`src/rtl/seq_det_ctrl_pkg.sv`:
```
// Shared state encoding and default widths for the seq_det_ctrl word-level controller.
`ifndef SEQ_DET_CTRL_BW_DATA
`define SEQ_DET_CTRL_BW_DATA 32
`endif
`ifndef SEQ_DET_CTRL_BW_CNT
`define SEQ_DET_CTRL_BW_CNT 6
`endif

package seq_det_ctrl_pkg;

    typedef enum logic [2:0] {
        IDLE  = 3'd0,
        CLR   = 3'd1,
        SHIFT = 3'd2,
        DRAIN = 3'd3,
        DONE  = 3'd4
    } state_t;

    localparam int DEF_BW_DATA = `SEQ_DET_CTRL_BW_DATA;
    localparam int DEF_BW_CNT  = `SEQ_DET_CTRL_BW_CNT;

    // Index counter width for a shifter of the given length (at least one bit).
    function automatic int idx_width(input int bw);
        if (bw > 1) begin
            idx_width = $clog2(bw);
        end else begin
            idx_width = 1;
        end
    endfunction

endpackage

```
`src/rtl/seq_det_ctrl_if.sv`:
```
// Bus-side and detector-side signals of seq_det_ctrl; o_hitmap exists only with SEQ_DET_CTRL_HITMAP_EN.
interface seq_det_ctrl_if
    import seq_det_ctrl_pkg::*;
#(
    parameter int BW_DATA = DEF_BW_DATA,
    parameter int BW_CNT  = DEF_BW_CNT
);

    logic [BW_DATA-1:0] i_data;
    logic               i_valid;
    logic               o_ready;
    logic               o_seq;
    logic               o_det_rst;
    logic               i_det;
    logic [BW_CNT-1:0]  o_cnt;
    logic               o_done;
`ifdef SEQ_DET_CTRL_HITMAP_EN
    logic [BW_DATA-1:0] o_hitmap;

    modport master (
        output i_data, i_valid, i_det,
        input  o_ready, o_seq, o_det_rst, o_cnt, o_done, o_hitmap
    );

    modport slave (
        input  i_data, i_valid, i_det,
        output o_ready, o_seq, o_det_rst, o_cnt, o_done, o_hitmap
    );
`else
    modport master (
        output i_data, i_valid, i_det,
        input  o_ready, o_seq, o_det_rst, o_cnt, o_done
    );

    modport slave (
        input  i_data, i_valid, i_det,
        output o_ready, o_seq, o_det_rst, o_cnt, o_done
    );
`endif

endinterface

```
`src/rtl/seq_det_ctrl_piso.sv`:
```
// Parallel-load, MSB-first shifter with a bit-index counter and a last-bit flag.
module seq_det_ctrl_piso
    import seq_det_ctrl_pkg::*;
#(
    parameter int BW_DATA = DEF_BW_DATA,
    localparam int IDX_W  = idx_width(BW_DATA)
) (
    input  logic               clk,
    input  logic               rst,
    input  logic               load,
    input  logic               shift,
    input  logic [BW_DATA-1:0] data,
    output logic               msb,
    output logic [IDX_W-1:0]   idx,
    output logic               last
);

    logic [BW_DATA-1:0] shreg_r;
    logic [IDX_W-1:0]   idx_r;

    // Shift register and bit index: load restarts the index at the first bit.
    always_ff @(posedge clk) begin
        if (rst) begin
            shreg_r <= '0;
            idx_r   <= '0;
        end else if (load) begin
            shreg_r <= data;
            idx_r   <= '0;
        end else if (shift) begin
            shreg_r <= shreg_r << 1;
            idx_r   <= idx_r + IDX_W'(1);
        end else begin
            shreg_r <= shreg_r;
            idx_r   <= idx_r;
        end
    end

    assign msb  = shreg_r[BW_DATA-1];
    assign idx  = idx_r;
    assign last = (idx_r == IDX_W'(BW_DATA - 1));

endmodule

```
`src/rtl/seq_det_ctrl.sv`:
```
// Word-level controller for a bit-serial Moore detector: load, clear, shift MSB-first, count hits.
// Optional per-bit hit bitmap output enabled with SEQ_DET_CTRL_HITMAP_EN.
module seq_det_ctrl
    import seq_det_ctrl_pkg::*;
#(
    parameter int BW_DATA = DEF_BW_DATA,
    parameter int BW_CNT  = DEF_BW_CNT
) (
    input  logic           i_clk,
    input  logic           i_rst,
    seq_det_ctrl_if.slave  bus
);

    localparam int IDX_W = idx_width(BW_DATA);

    state_t             state_r;
    state_t             state_s;
    logic [BW_CNT-1:0]  acc_r;
    logic [BW_CNT-1:0]  acc_s;
    logic [BW_CNT-1:0]  cnt_r;
    logic               ready_r;
    logic               done_r;
    logic               load_s;
    logic               shift_s;
    logic               sample_s;
    logic               msb_s;
    logic               last_s;
    logic [IDX_W-1:0]   idx_s;
`ifdef SEQ_DET_CTRL_HITMAP_EN
    logic [BW_DATA-1:0] hmap_acc_r;
    logic [BW_DATA-1:0] hmap_acc_s;
    logic [BW_DATA-1:0] hmap_r;
`endif

    function automatic logic [BW_CNT-1:0] sat_inc(input logic [BW_CNT-1:0] v);
        if (v == {BW_CNT{1'b1}}) begin
            sat_inc = v;
        end else begin
            sat_inc = v + BW_CNT'(1);
        end
    endfunction

    seq_det_ctrl_piso #(
        .BW_DATA (BW_DATA)
    ) u_piso (
        .clk   (i_clk),
        .rst   (i_rst),
        .load  (load_s),
        .shift (shift_s),
        .data  (bus.i_data),
        .msb   (msb_s),
        .idx   (idx_s),
        .last  (last_s)
    );

    // Next state and per-cycle strobes; the detector lags by one bit, so the first SHIFT sample is skipped.
    always_comb begin
        state_s  = state_r;
        load_s   = 1'b0;
        shift_s  = 1'b0;
        sample_s = 1'b0;
        case (state_r)
            IDLE: begin
                if (bus.i_valid && ready_r) begin
                    load_s  = 1'b1;
                    state_s = CLR;
                end else begin
                    state_s = IDLE;
                end
            end
            CLR: begin
                state_s = SHIFT;
            end
            SHIFT: begin
                shift_s  = 1'b1;
                sample_s = (idx_s != '0);
                if (last_s) begin
                    state_s = DRAIN;
                end else begin
                    state_s = SHIFT;
                end
            end
            DRAIN: begin
                sample_s = 1'b1;
                state_s  = DONE;
            end
            DONE: begin
                state_s = IDLE;
            end
            default: begin
                state_s = IDLE;
            end
        endcase
    end

    // Hit accumulator update, cleared when a new word is accepted.
    always_comb begin
        acc_s = acc_r;
        if (load_s) begin
            acc_s = '0;
        end else if (sample_s && bus.i_det) begin
            acc_s = sat_inc(acc_r);
        end else begin
            acc_s = acc_r;
        end
    end

    // State, accumulator and registered handshake/result outputs.
    always_ff @(posedge i_clk) begin
        if (i_rst) begin
            state_r <= IDLE;
            acc_r   <= '0;
            cnt_r   <= '0;
            ready_r <= 1'b1;
            done_r  <= 1'b0;
        end else begin
            state_r <= state_s;
            acc_r   <= acc_s;
            ready_r <= (state_s == IDLE);
            done_r  <= (state_s == DONE);
            if (state_r == DRAIN) begin
                cnt_r <= acc_s;
            end else begin
                cnt_r <= cnt_r;
            end
        end
    end

`ifdef SEQ_DET_CTRL_HITMAP_EN
    // Hitmap accumulator: each sample enters at the LSB, so the first serial bit ends up at the MSB.
    always_comb begin
        hmap_acc_s = hmap_acc_r;
        if (load_s) begin
            hmap_acc_s = '0;
        end else if (sample_s) begin
            hmap_acc_s = {hmap_acc_r[BW_DATA-2:0], bus.i_det};
        end else begin
            hmap_acc_s = hmap_acc_r;
        end
    end

    // Hitmap registers, published together with o_cnt.
    always_ff @(posedge i_clk) begin
        if (i_rst) begin
            hmap_acc_r <= '0;
            hmap_r     <= '0;
        end else begin
            hmap_acc_r <= hmap_acc_s;
            if (state_r == DRAIN) begin
                hmap_r <= hmap_acc_s;
            end else begin
                hmap_r <= hmap_r;
            end
        end
    end

    assign bus.o_hitmap = hmap_r;
`endif

    assign bus.o_ready   = ready_r;
    assign bus.o_done    = done_r;
    assign bus.o_cnt     = cnt_r;
    assign bus.o_seq     = (state_r == SHIFT) ? msb_s : 1'b0;
    assign bus.o_det_rst = i_rst | (state_r == CLR);

endmodule
```
`src/flat_wrapper.sv`:
```
// flat-port wrapper written by rule: the top's interface ports become plain ports
module seq_det_ctrl_flat import seq_det_ctrl_pkg::*;
#(
    parameter int BW_DATA = DEF_BW_DATA,
    parameter int BW_CNT  = DEF_BW_CNT
)
  (i_clk, i_rst, bus_i_data, bus_i_valid, bus_i_det, bus_o_ready, bus_o_seq, bus_o_det_rst, bus_o_cnt, bus_o_done);
  seq_det_ctrl_if #(.BW_DATA(BW_DATA), .BW_CNT(BW_CNT)) bus_i ();
  input  logic i_clk;
  input  logic i_rst;
  input wire logic [$bits(bus_i.i_data)-1:0] bus_i_data;
  input wire logic [$bits(bus_i.i_valid)-1:0] bus_i_valid;
  input wire logic [$bits(bus_i.i_det)-1:0] bus_i_det;
  output wire logic [$bits(bus_i.o_ready)-1:0] bus_o_ready;
  output wire logic [$bits(bus_i.o_seq)-1:0] bus_o_seq;
  output wire logic [$bits(bus_i.o_det_rst)-1:0] bus_o_det_rst;
  output wire logic [$bits(bus_i.o_cnt)-1:0] bus_o_cnt;
  output wire logic [$bits(bus_i.o_done)-1:0] bus_o_done;
  assign bus_i.i_data = bus_i_data;
  assign bus_i.i_valid = bus_i_valid;
  assign bus_i.i_det = bus_i_det;
  assign bus_o_ready = bus_i.o_ready;
  assign bus_o_seq = bus_i.o_seq;
  assign bus_o_det_rst = bus_i.o_det_rst;
  assign bus_o_cnt = bus_i.o_cnt;
  assign bus_o_done = bus_i.o_done;
  seq_det_ctrl #(.BW_DATA(BW_DATA), .BW_CNT(BW_CNT)) u_core (.i_clk(i_clk), .i_rst(i_rst), .bus(bus_i));
endmodule
```
`config.mk`:
```
export PLATFORM = ihp-sg13g2
export DESIGN_NAME = seq_det_ctrl_flat
export DESIGN_NICKNAME = d
export VERILOG_FILES = /design/src/rtl/seq_det_ctrl_pkg.sv /design/src/rtl/seq_det_ctrl_if.sv /design/src/rtl/seq_det_ctrl_piso.sv /design/src/rtl/seq_det_ctrl.sv /design/src/flat_wrapper.sv
export SDC_FILE = /design/constraint.sdc
export NUM_CORES = 1
export LEC_CHECK = 0
export ABC_AREA = 0
export BUFFER_PORTS_ARGS = -buffer_cell sg13g2_buf_2
export CAP_MARGIN = 20
export CORE_MARGIN = 20
export CORE_UTILIZATION = 45
export DETAILED_ROUTE_END_ITERATION = 16
export PLACE_DENSITY = 0.72
export SLEW_MARGIN = 10
export SYNTH_ARGS = -nofsm -noshare
export SYNTH_HDL_FRONTEND = slang
export SYNTH_HIERARCHICAL = 1
export SYNTH_SLANG_ARGS = --single-unit
```
`constraint.sdc`:
```
create_clock -name i_clk -period 1.15 [get_ports i_clk]
set_input_delay 0.23 -clock i_clk [delete_from_list [all_inputs] [get_ports i_clk]]
set_output_delay 0.23 -clock i_clk [all_outputs]
set_load 0.02 [all_outputs]
```
# == Word level (Yosys, flattened, before mapping) ==
# Cells that the tools add are included.
# W data, S select, Z words.
# word_totals
input_bits,36
regBits,54
out_inout_bits,10
# op_classes
n_reduce_logical,7
muxes,13
eq_ne,6
bitwise,1
n_addsub,2
# op_table
op,count
$mux W32,2
$mux W6,3
$pmux W3 S4,1
$add A6 B1 Y6 const B,1
$eq A3 B2 Y1 const B,2
$eq A6 B6 Y1 const B,1
$logic_not A3 Y1,2
$mux W1,6
$add A5 B1 Y5 const B,1
$eq A5 B5 Y1 const B,1
$reduce_bool A5 Y1,1
$eq A3 B1 Y1 const B,1
$eq A3 B3 Y1 const B,1
$logic_and A1 B1 Y1,2
$pmux W1 S2,1
$reduce_bool A2 Y1,1
$reduce_or A2 Y1,1
$or A1 B1 Y1,1

# == Depth between registers and ports, before layout ==
# Gate-level depths: netlist of the first run.
# depth
ltp_word,5
ltp_mapped,7
mapped_depth_nobuf,5

# == By module ==
# The synthesis of the first run kept the hierarchy.
# by_module_without_submodules
mod,area_per_inst_um2,seq_area_each_um2,n_inst,cells_each
seq_det_ctrl_piso,3634.2,1812.6,1,199
seq_det_ctrl,1473.3,783.8,1,89

# == Worst setup path after synthesis of the first run ==
# Ideal clock, no wire load.
# synth_timing
path_type,register to register
startpoint,register u_core/bus.o_done (netlist name)
endpoint,register u_core.u_piso.idx_r[3] (netlist: u_core/u_piso/idx[3])
slack_ns,0.025
path_buffers,2
setup_ns,0.121
stages_incl_launch_ff,8
required_time_ns,1.029
arrival_ns,1.003
period_less_slack_ns,1.125
path_cell_list,dfrbpq_1 nand2b_1 nor2_1 buf_16 buf_16 nand4_1 xor2_1 nor2_1
# synth_rtl
item,line,source
end signal: assignment,seq_det_ctrl_piso.sv:31,idx_r <= idx_r + IDX_W'(1);
end signal: assignment,seq_det_ctrl_piso.sv:34,idx_r <= idx_r;
end: declaration,seq_det_ctrl_piso.sv:19,logic [IDX_W-1:0] idx_r;

==> flow_summary.yaml, run 1 <==
synthesis:
  synth_top_flop_cell: "dfrbpq_1"
  synthCells: 288
  yosys-top-cells-count: "dfrbpq_1 (53), nor2_1 (48), nor2b_1 (35)"
  ys_seq_area_share_pct: 50.8
  yosysWarnings: 5
  synth.most_common_cell: "dfrbpq_1"
  syn_area_per_cell_um2: 17.7
  synth.area.top_cells: "dfrbpq_1 (51%), mux2_1 (7.5%), nor2_1 (6.8%), nor2b_1 (6.2%), nor3_1 (5.9%)"
  synth_top_area_share_pct: 50.8
  yosys.area.top_type: "dfrbpq_1"
  netlist_area_um2: 5110
  synth_seq_cells: 53
  ys_types: 31
die:
  die_w_um: 147
  die_height_um: 147
  core_um2: 10800
  ios: 46
  taps: 0
  initial_core_util_pct: 47.2
  dieArea_um2: 21500
  num_rows: 27
critical_path:
  crit_arrival_ps: 910
  crit_chain: "nand2b_1 -> nor2_2 -> buf_8 -> and2_1 -> buf_8"
  cp.buffers_inverters: 2
  end_kind: "output port"
  r2r_end: "u_core/u_piso/shreg_r[26]$_SDFFE_PP0P_"
  path_max_fanout: 3
  reg2reg_depth: 7
  start_kind: "flop"
  crit_required_ps: 920
  r2r_start: "u_core/bus.o_done$_SDFF_PP0_"
  cp_common_cell: "buf_8"
  crit_slowest_cell: "dfrbpq_1"
  path_delay_family: "simple AND/OR/NAND/NOR gates"
  path_class: "reg -> out"
  rrSetupSlack_ps: 40
  cpPeakStageDelay_ps: 190
global_route:
  grt_pass1_wl_mm: 13.2
  grt_pass1_vias: 2263
  grt_max_degree: 9
  track_usage_pct: 5.36
  antenna_found_initial: 0
  overflow: 0
final_layout:
  antenna_cells: 0
  drive_gt1_share_pct: 21.3
  finalNetCount: 453
  fillCellCount: 606
  fin_area_um2: 6280
  syn_to_final_growth_pct: 23.0
  layoutNonFillerInstCount: 418
clock_tree:
  clk_latency_ps: 230
  clockBufferDepth: 2
  clock_sinks: 53
  clk_pin_slew_worst_paths_ps: 50
  htreeDepth: 3
  tritoncts: "built"
  cts_buffers: 9
  root_buffer: "buf_4"
pwr:
  ir_worst_vdd_uv: 4600
  combPwrFrac_pct: 16.2
  p_clk_share_pct: 17.0
  switchingPower_mw: 0.720
  p_leak_nw: 315
  power_density_nw_per_um2: 652
  p_seq_share_pct: 66.8
  p_int_mw: 3.38
  switching_share_pct: 17.6
placed_design:
  port-buffer-count: 45
  dp_hpwl_mm: 6.57
  dpl.cell_count: 397
  place_congestion: 0.504
  placed_area_um2: 5990
timing:
  hold_viol: 0
  worst_pin_slew_ps: 189
  fmax_ghz: 0.880
  relSlewSlack_pct: 92.5
  setup_viol: 0
  finalSetupTns_ps: 0
  drv_fanout: 0
  timing.final.crit_period_ps: 1140
  drv_slew: 0
  skew_ps: 3.17
  rsz0062_at_grt: "yes"
  finalCritPeriodShare_pct: 98.8
  holdWs_ps: 156
hold_path:
  min_from: "i_rst"
  hold_path_depth: 2
  hold_path_end: "u_core/bus.o_cnt[0]$_SDFFE_PP0P_"
  hold_path.class: "in -> reg"
route:
  viasPerCell: 5.18
  vias: 2166
  ant_nets: 0
  drt_iter0_drc: 123
  drt_wl_total_mm: 8.38
  wl_per_cell_um: 20.0
  first_pass_iters: 4
  drc: 0
run:
  drv_cap: 0
run_status:
  status: "complete, no violations"
[metrics by stage]
| stage | util [%] | worst slack, ps | power, mW |
|---|---|---|---|
| after floorplan | - | 25.4 | 3.23 |
| after global placement | 55.4 | 42.6 | 3.39 |
| after detailed placement | 55.4 | 10.5 | 3.40 |
| after CTS | 57.3 | -19.5 | 4.11 |
| after global routing | 58.0 | -57.5 | 4.26 |
| final | 58.0 | 13.8 | 4.10 |
[flip-flops by register name, indices dropped and copies added, names as in the netlist]
name	flops
u_core/u_piso/shreg_r	32
u_core/u_piso/idx	5
u_core/acc_r	6
u_core/bus.o_ready	1
u_core/bus.o_cnt	6
u_core/state_r	2
u_core/bus.o_done	1
[cell usage in the layout, fill, tap and decap left out, types with 4 or more instances in the layout]
master,Yosys,layout
a21oi_1,11,11
mux2_2,11,11
dfrbpq_1,53,52
tiehi,2,53
o21ai_1,7,7
buf_2,4,48
buf_1,8,23
mux2_1,21,21
and2_1,4,4
nand2_1,11,11
nor3_1,33,33
nor2b_1,35,35
buf_8,3,12
buf_4,1,11
nor2_1,48,45
inv_1,3,6
nand3_1,7,7
[cells by family after synthesis]
family | share of synthesized area, %
mux | 11.8
flops | 50.8
compound gates | 3.98
other cells | 0.284
simple gates | 26.1
xor+xnor | 1.42
buf+inv | 5.61
[worst register-to-register path, delay by kind of cell (launching register included)]
kind                   cells  stage delay, ps
DFF                        1             190
buffers and inverters      2             270
and+or+nand+nor            4             330
muxes                      1             210
[power by group through the flow]
stage / clock network, mW / registers, mW / logic (mW)
after floorplan: 0 / 2.76 / 0.473
after global placement: 0 / 2.77 / 0.620
after detailed placement: 0 / 2.77 / 0.630
after CTS: 0.724 / 2.74 / 0.649
after global routing: 0.781 / 2.74 / 0.731
final: 0.695 / 2.74 / 0.664
[how the worst max path moves through the flow]
stage | depth (start not counted) | endpoint | from | slack [ps]
floorplan | 7 | u_core/u_piso/idx[3]$_SDFFE_PP0P_ | u_core/bus.o_done$_SDFF_PP0_ | 30
global placement | 7 | u_core/u_piso/shreg_r[14]$_SDFFE_PP0P_ | u_core/state_r[1]$_SDFF_PP0_ | 40
detailed placement | 8 | u_core/u_piso/shreg_r[19]$_SDFFE_PP0P_ | bus_i_valid | 10
CTS | 8 | u_core/u_piso/shreg_r[2]$_SDFFE_PP0P_ | u_core/state_r[1]$_SDFF_PP0_ | -20
global route | 5 | bus_o_seq | u_core/state_r[1]$_SDFF_PP0_ | -60
finish | 5 | bus_o_seq | u_core/bus.o_done$_SDFF_PP0_ | 10
[layer usage]
layer   global-route usage [%]  routed length, um  up-vias
Metal5                       0                  0        -
Metal4                       0                144        0
Metal3                    8.27               3570       27
Metal2                    13.9               4670      922
Metal1                       -                  -     1217
[area by class of cell]
class,count,area (um^2),share of cell area [%]
Sequential cell,53,2600,41.4
Multi-Input combinational cell,212,2220,35.4
Timing Repair Buffer,85,914,14.6
Tie cell,53,385,6.12
Clock buffer,9,131,2.08
Clock inverter,3,16.3,0.260
Inverter,3,16.3,0.260
[what timing repair did]
action	CTS	global route
hold buffers	0	0
hold endpoints to repair	0	0
setup endpoints to repair	1	40
resized for setup	4	9
setup buffers	6	8
pin swaps	2	4
Note: power is estimated with default switching activity, not from simulation.
==> run 2, diff against run 1 <==
==> constraint.sdc (replaced) <==
create_clock -name i_clk -period 1.15 [get_ports i_clk]
set_input_delay 0.1725 -clock i_clk [delete_from_list [all_inputs] [get_ports i_clk]]
set_output_delay 0.1725 -clock i_clk [all_outputs]
set_load 0.02 [all_outputs]
==> flow_summary.yaml, run 2 (synthesis gave the netlist of run 1 again) <==
timing:
  rsz0062_at_grt: "yes"
  fmax_ghz: 0.868
  worst_pin_slew_ps: 178
  finalCritPeriodShare_pct: 100
  setup_viol: 1
  skew_ps: 4.56
  relSlewSlack_pct: 92.9
  timing.final.crit_period_ps: 1150
  hold_viol: 0
  finalSetupTns_ps: -2.15
  drv_fanout: 0
  drv_slew: 0
  setup_ws_ps: -2.15
global_route:
  overflow: 0
  grt_pass1_wl_mm: 13.7
  grt_max_degree: 9
  track_usage_pct: 5.54
  antenna_found_initial: 0
  grt_pass1_vias: 2249
final_layout:
  final_cell_mix: "tiehi (53), dfrbpq_1 (51), buf_2 (48)"
  layoutNonFillerInstCount: 415
  syn_to_final_growth_pct: 21.0
  drive_gt1_share_pct: 20.0
  fin_util_pct: 57.1
  largest_reg_flops: 32
  largest-register: "u_core/u_piso/shreg_r"
  fillCellCount: 597
  finalNetCount: 450
  antenna_cells: 0
  final_common_cell: "tiehi"
die:
  dieArea_um2: 21500
  initial_core_util_pct: 47.2
  num_rows: 27
  ios: 46
  core_um2: 10800
  taps: 0
  die_w_um: 147
  die_height_um: 147
clock_tree:
  clk_latency_ps: 230
  tritoncts: "built"
  cts_buffers: 9
  clock_sinks: 53
  root_buffer: "buf_4"
  htreeDepth: 3
  clk_pin_slew_worst_paths_ps: 50
  clockBufferDepth: 2
  cts_hold_buf: 0
route:
  first_pass_iters: 4
  ant_nets: 0
  drt_wl_total_mm: 8.29
  viasPerCell: 5.18
  drc: 0
  vias: 2150
  drt_iter0_drc: 106
  wl_per_cell_um: 20.0
critical_path:
  crit_arrival_ps: 980
  start_kind: "flop"
  end_kind: "output port"
  path_max_fanout: 4
  path_class: "reg -> out"
  crit_required_ps: 980
pwr:
  power_density_nw_per_um2: 656
  p_leak_nw: 320
  ir_worst_vdd_uv: 4750
placed_design:
  port-buffer-count: 45
  dp_hpwl_mm: 6.65
  place_ws_ps: 26.7
  place_congestion: 0.509
  dpl.cell_count: 398
run_status:
  violations: "negative setup slack"
  status: "finished with violations"
hold_path:
  hold_path.class: "in -> reg"
run:
  drv_cap: 0
-- run 2: cell count changes in the layout (fill, tap and decap cells not counted), sizes merged --
cell,before,now
buf,94,91
-- run 2: timing repair --
action | CTS | global route
setup buffers | 1 | 4
setup endpoints to repair | 1 | 8
resized for setup | 9 | 2
pin swaps | 0 | 2
-- run 2: through the flow --
stage	area, um^2	total power, mW	hold slack, ps
CTS	6130	4.07	103
detailed placement	5930	3.37	284
global placement	5930	3.35	281
global route	6180	4.22	108
finish	6180	4.05	117
floorplan	5480	3.23	225
-- run 2: worst paths after layout --
| path | from | end | slack (ps) | cells past startpoint |
|---|---|---|---|---|
| max | u_core/bus.o_done$_SDFF_PP0_ | bus_o_seq | -2 | 6 |
| min | bus_i_data[8] | u_core/u_piso/shreg_r[8]$_SDFFE_PP0P_ | 120 | 3 |
| max reg2reg | u_core/bus.o_done$_SDFF_PP0_ | u_core/u_piso/shreg_r[7]$_SDFFE_PP0P_ | 20 | 8 |
| min reg2reg | u_core/bus.o_cnt[1]$_SDFFE_PP0P_ | u_core/bus.o_cnt[1]$_SDFFE_PP0P_ | 300 | 2 |
-- run 2: final cells by class --
type | count | area [um^2] | area share [%]
Sequential cell | 53 | 2600 | 42.1
Multi-Input combinational cell | 212 | 2210 | 35.8
Timing Repair Buffer | 82 | 820 | 13.3
Tie cell | 53 | 385 | 6.22
Clock buffer | 9 | 131 | 2.11
Clock inverter | 3 | 16.3 | 0.264
Inverter | 3 | 16.3 | 0.264
-- run 2: per-layer routing --
metal   vias to the layer above  global-route usage (%)  wire length (um)
Metal5                        -                       0                 0
Metal4                        0                       0               120
Metal3                       25                    8.29              3400
Metal2                      909                    14.7              4770
Metal1                     1216                       -                 -
-- run 2: critical path, stage by stage, from the launching register on --
cell,delay [ps]
dfrbpq_2,200
nand2b_1,110
nor2_2,80
buf_2,100
buf_8,70
and2_1,100
buf_8,80
-- run 2: power breakdown --
| part | switching [mW] | internal, mW |
|---|---|---|
| sequential | 0.0514 | 2.68 |
| clock | 0.387 | 0.297 |
| combinational | 0.270 | 0.365 |
| total | 0.708 | 3.35 |
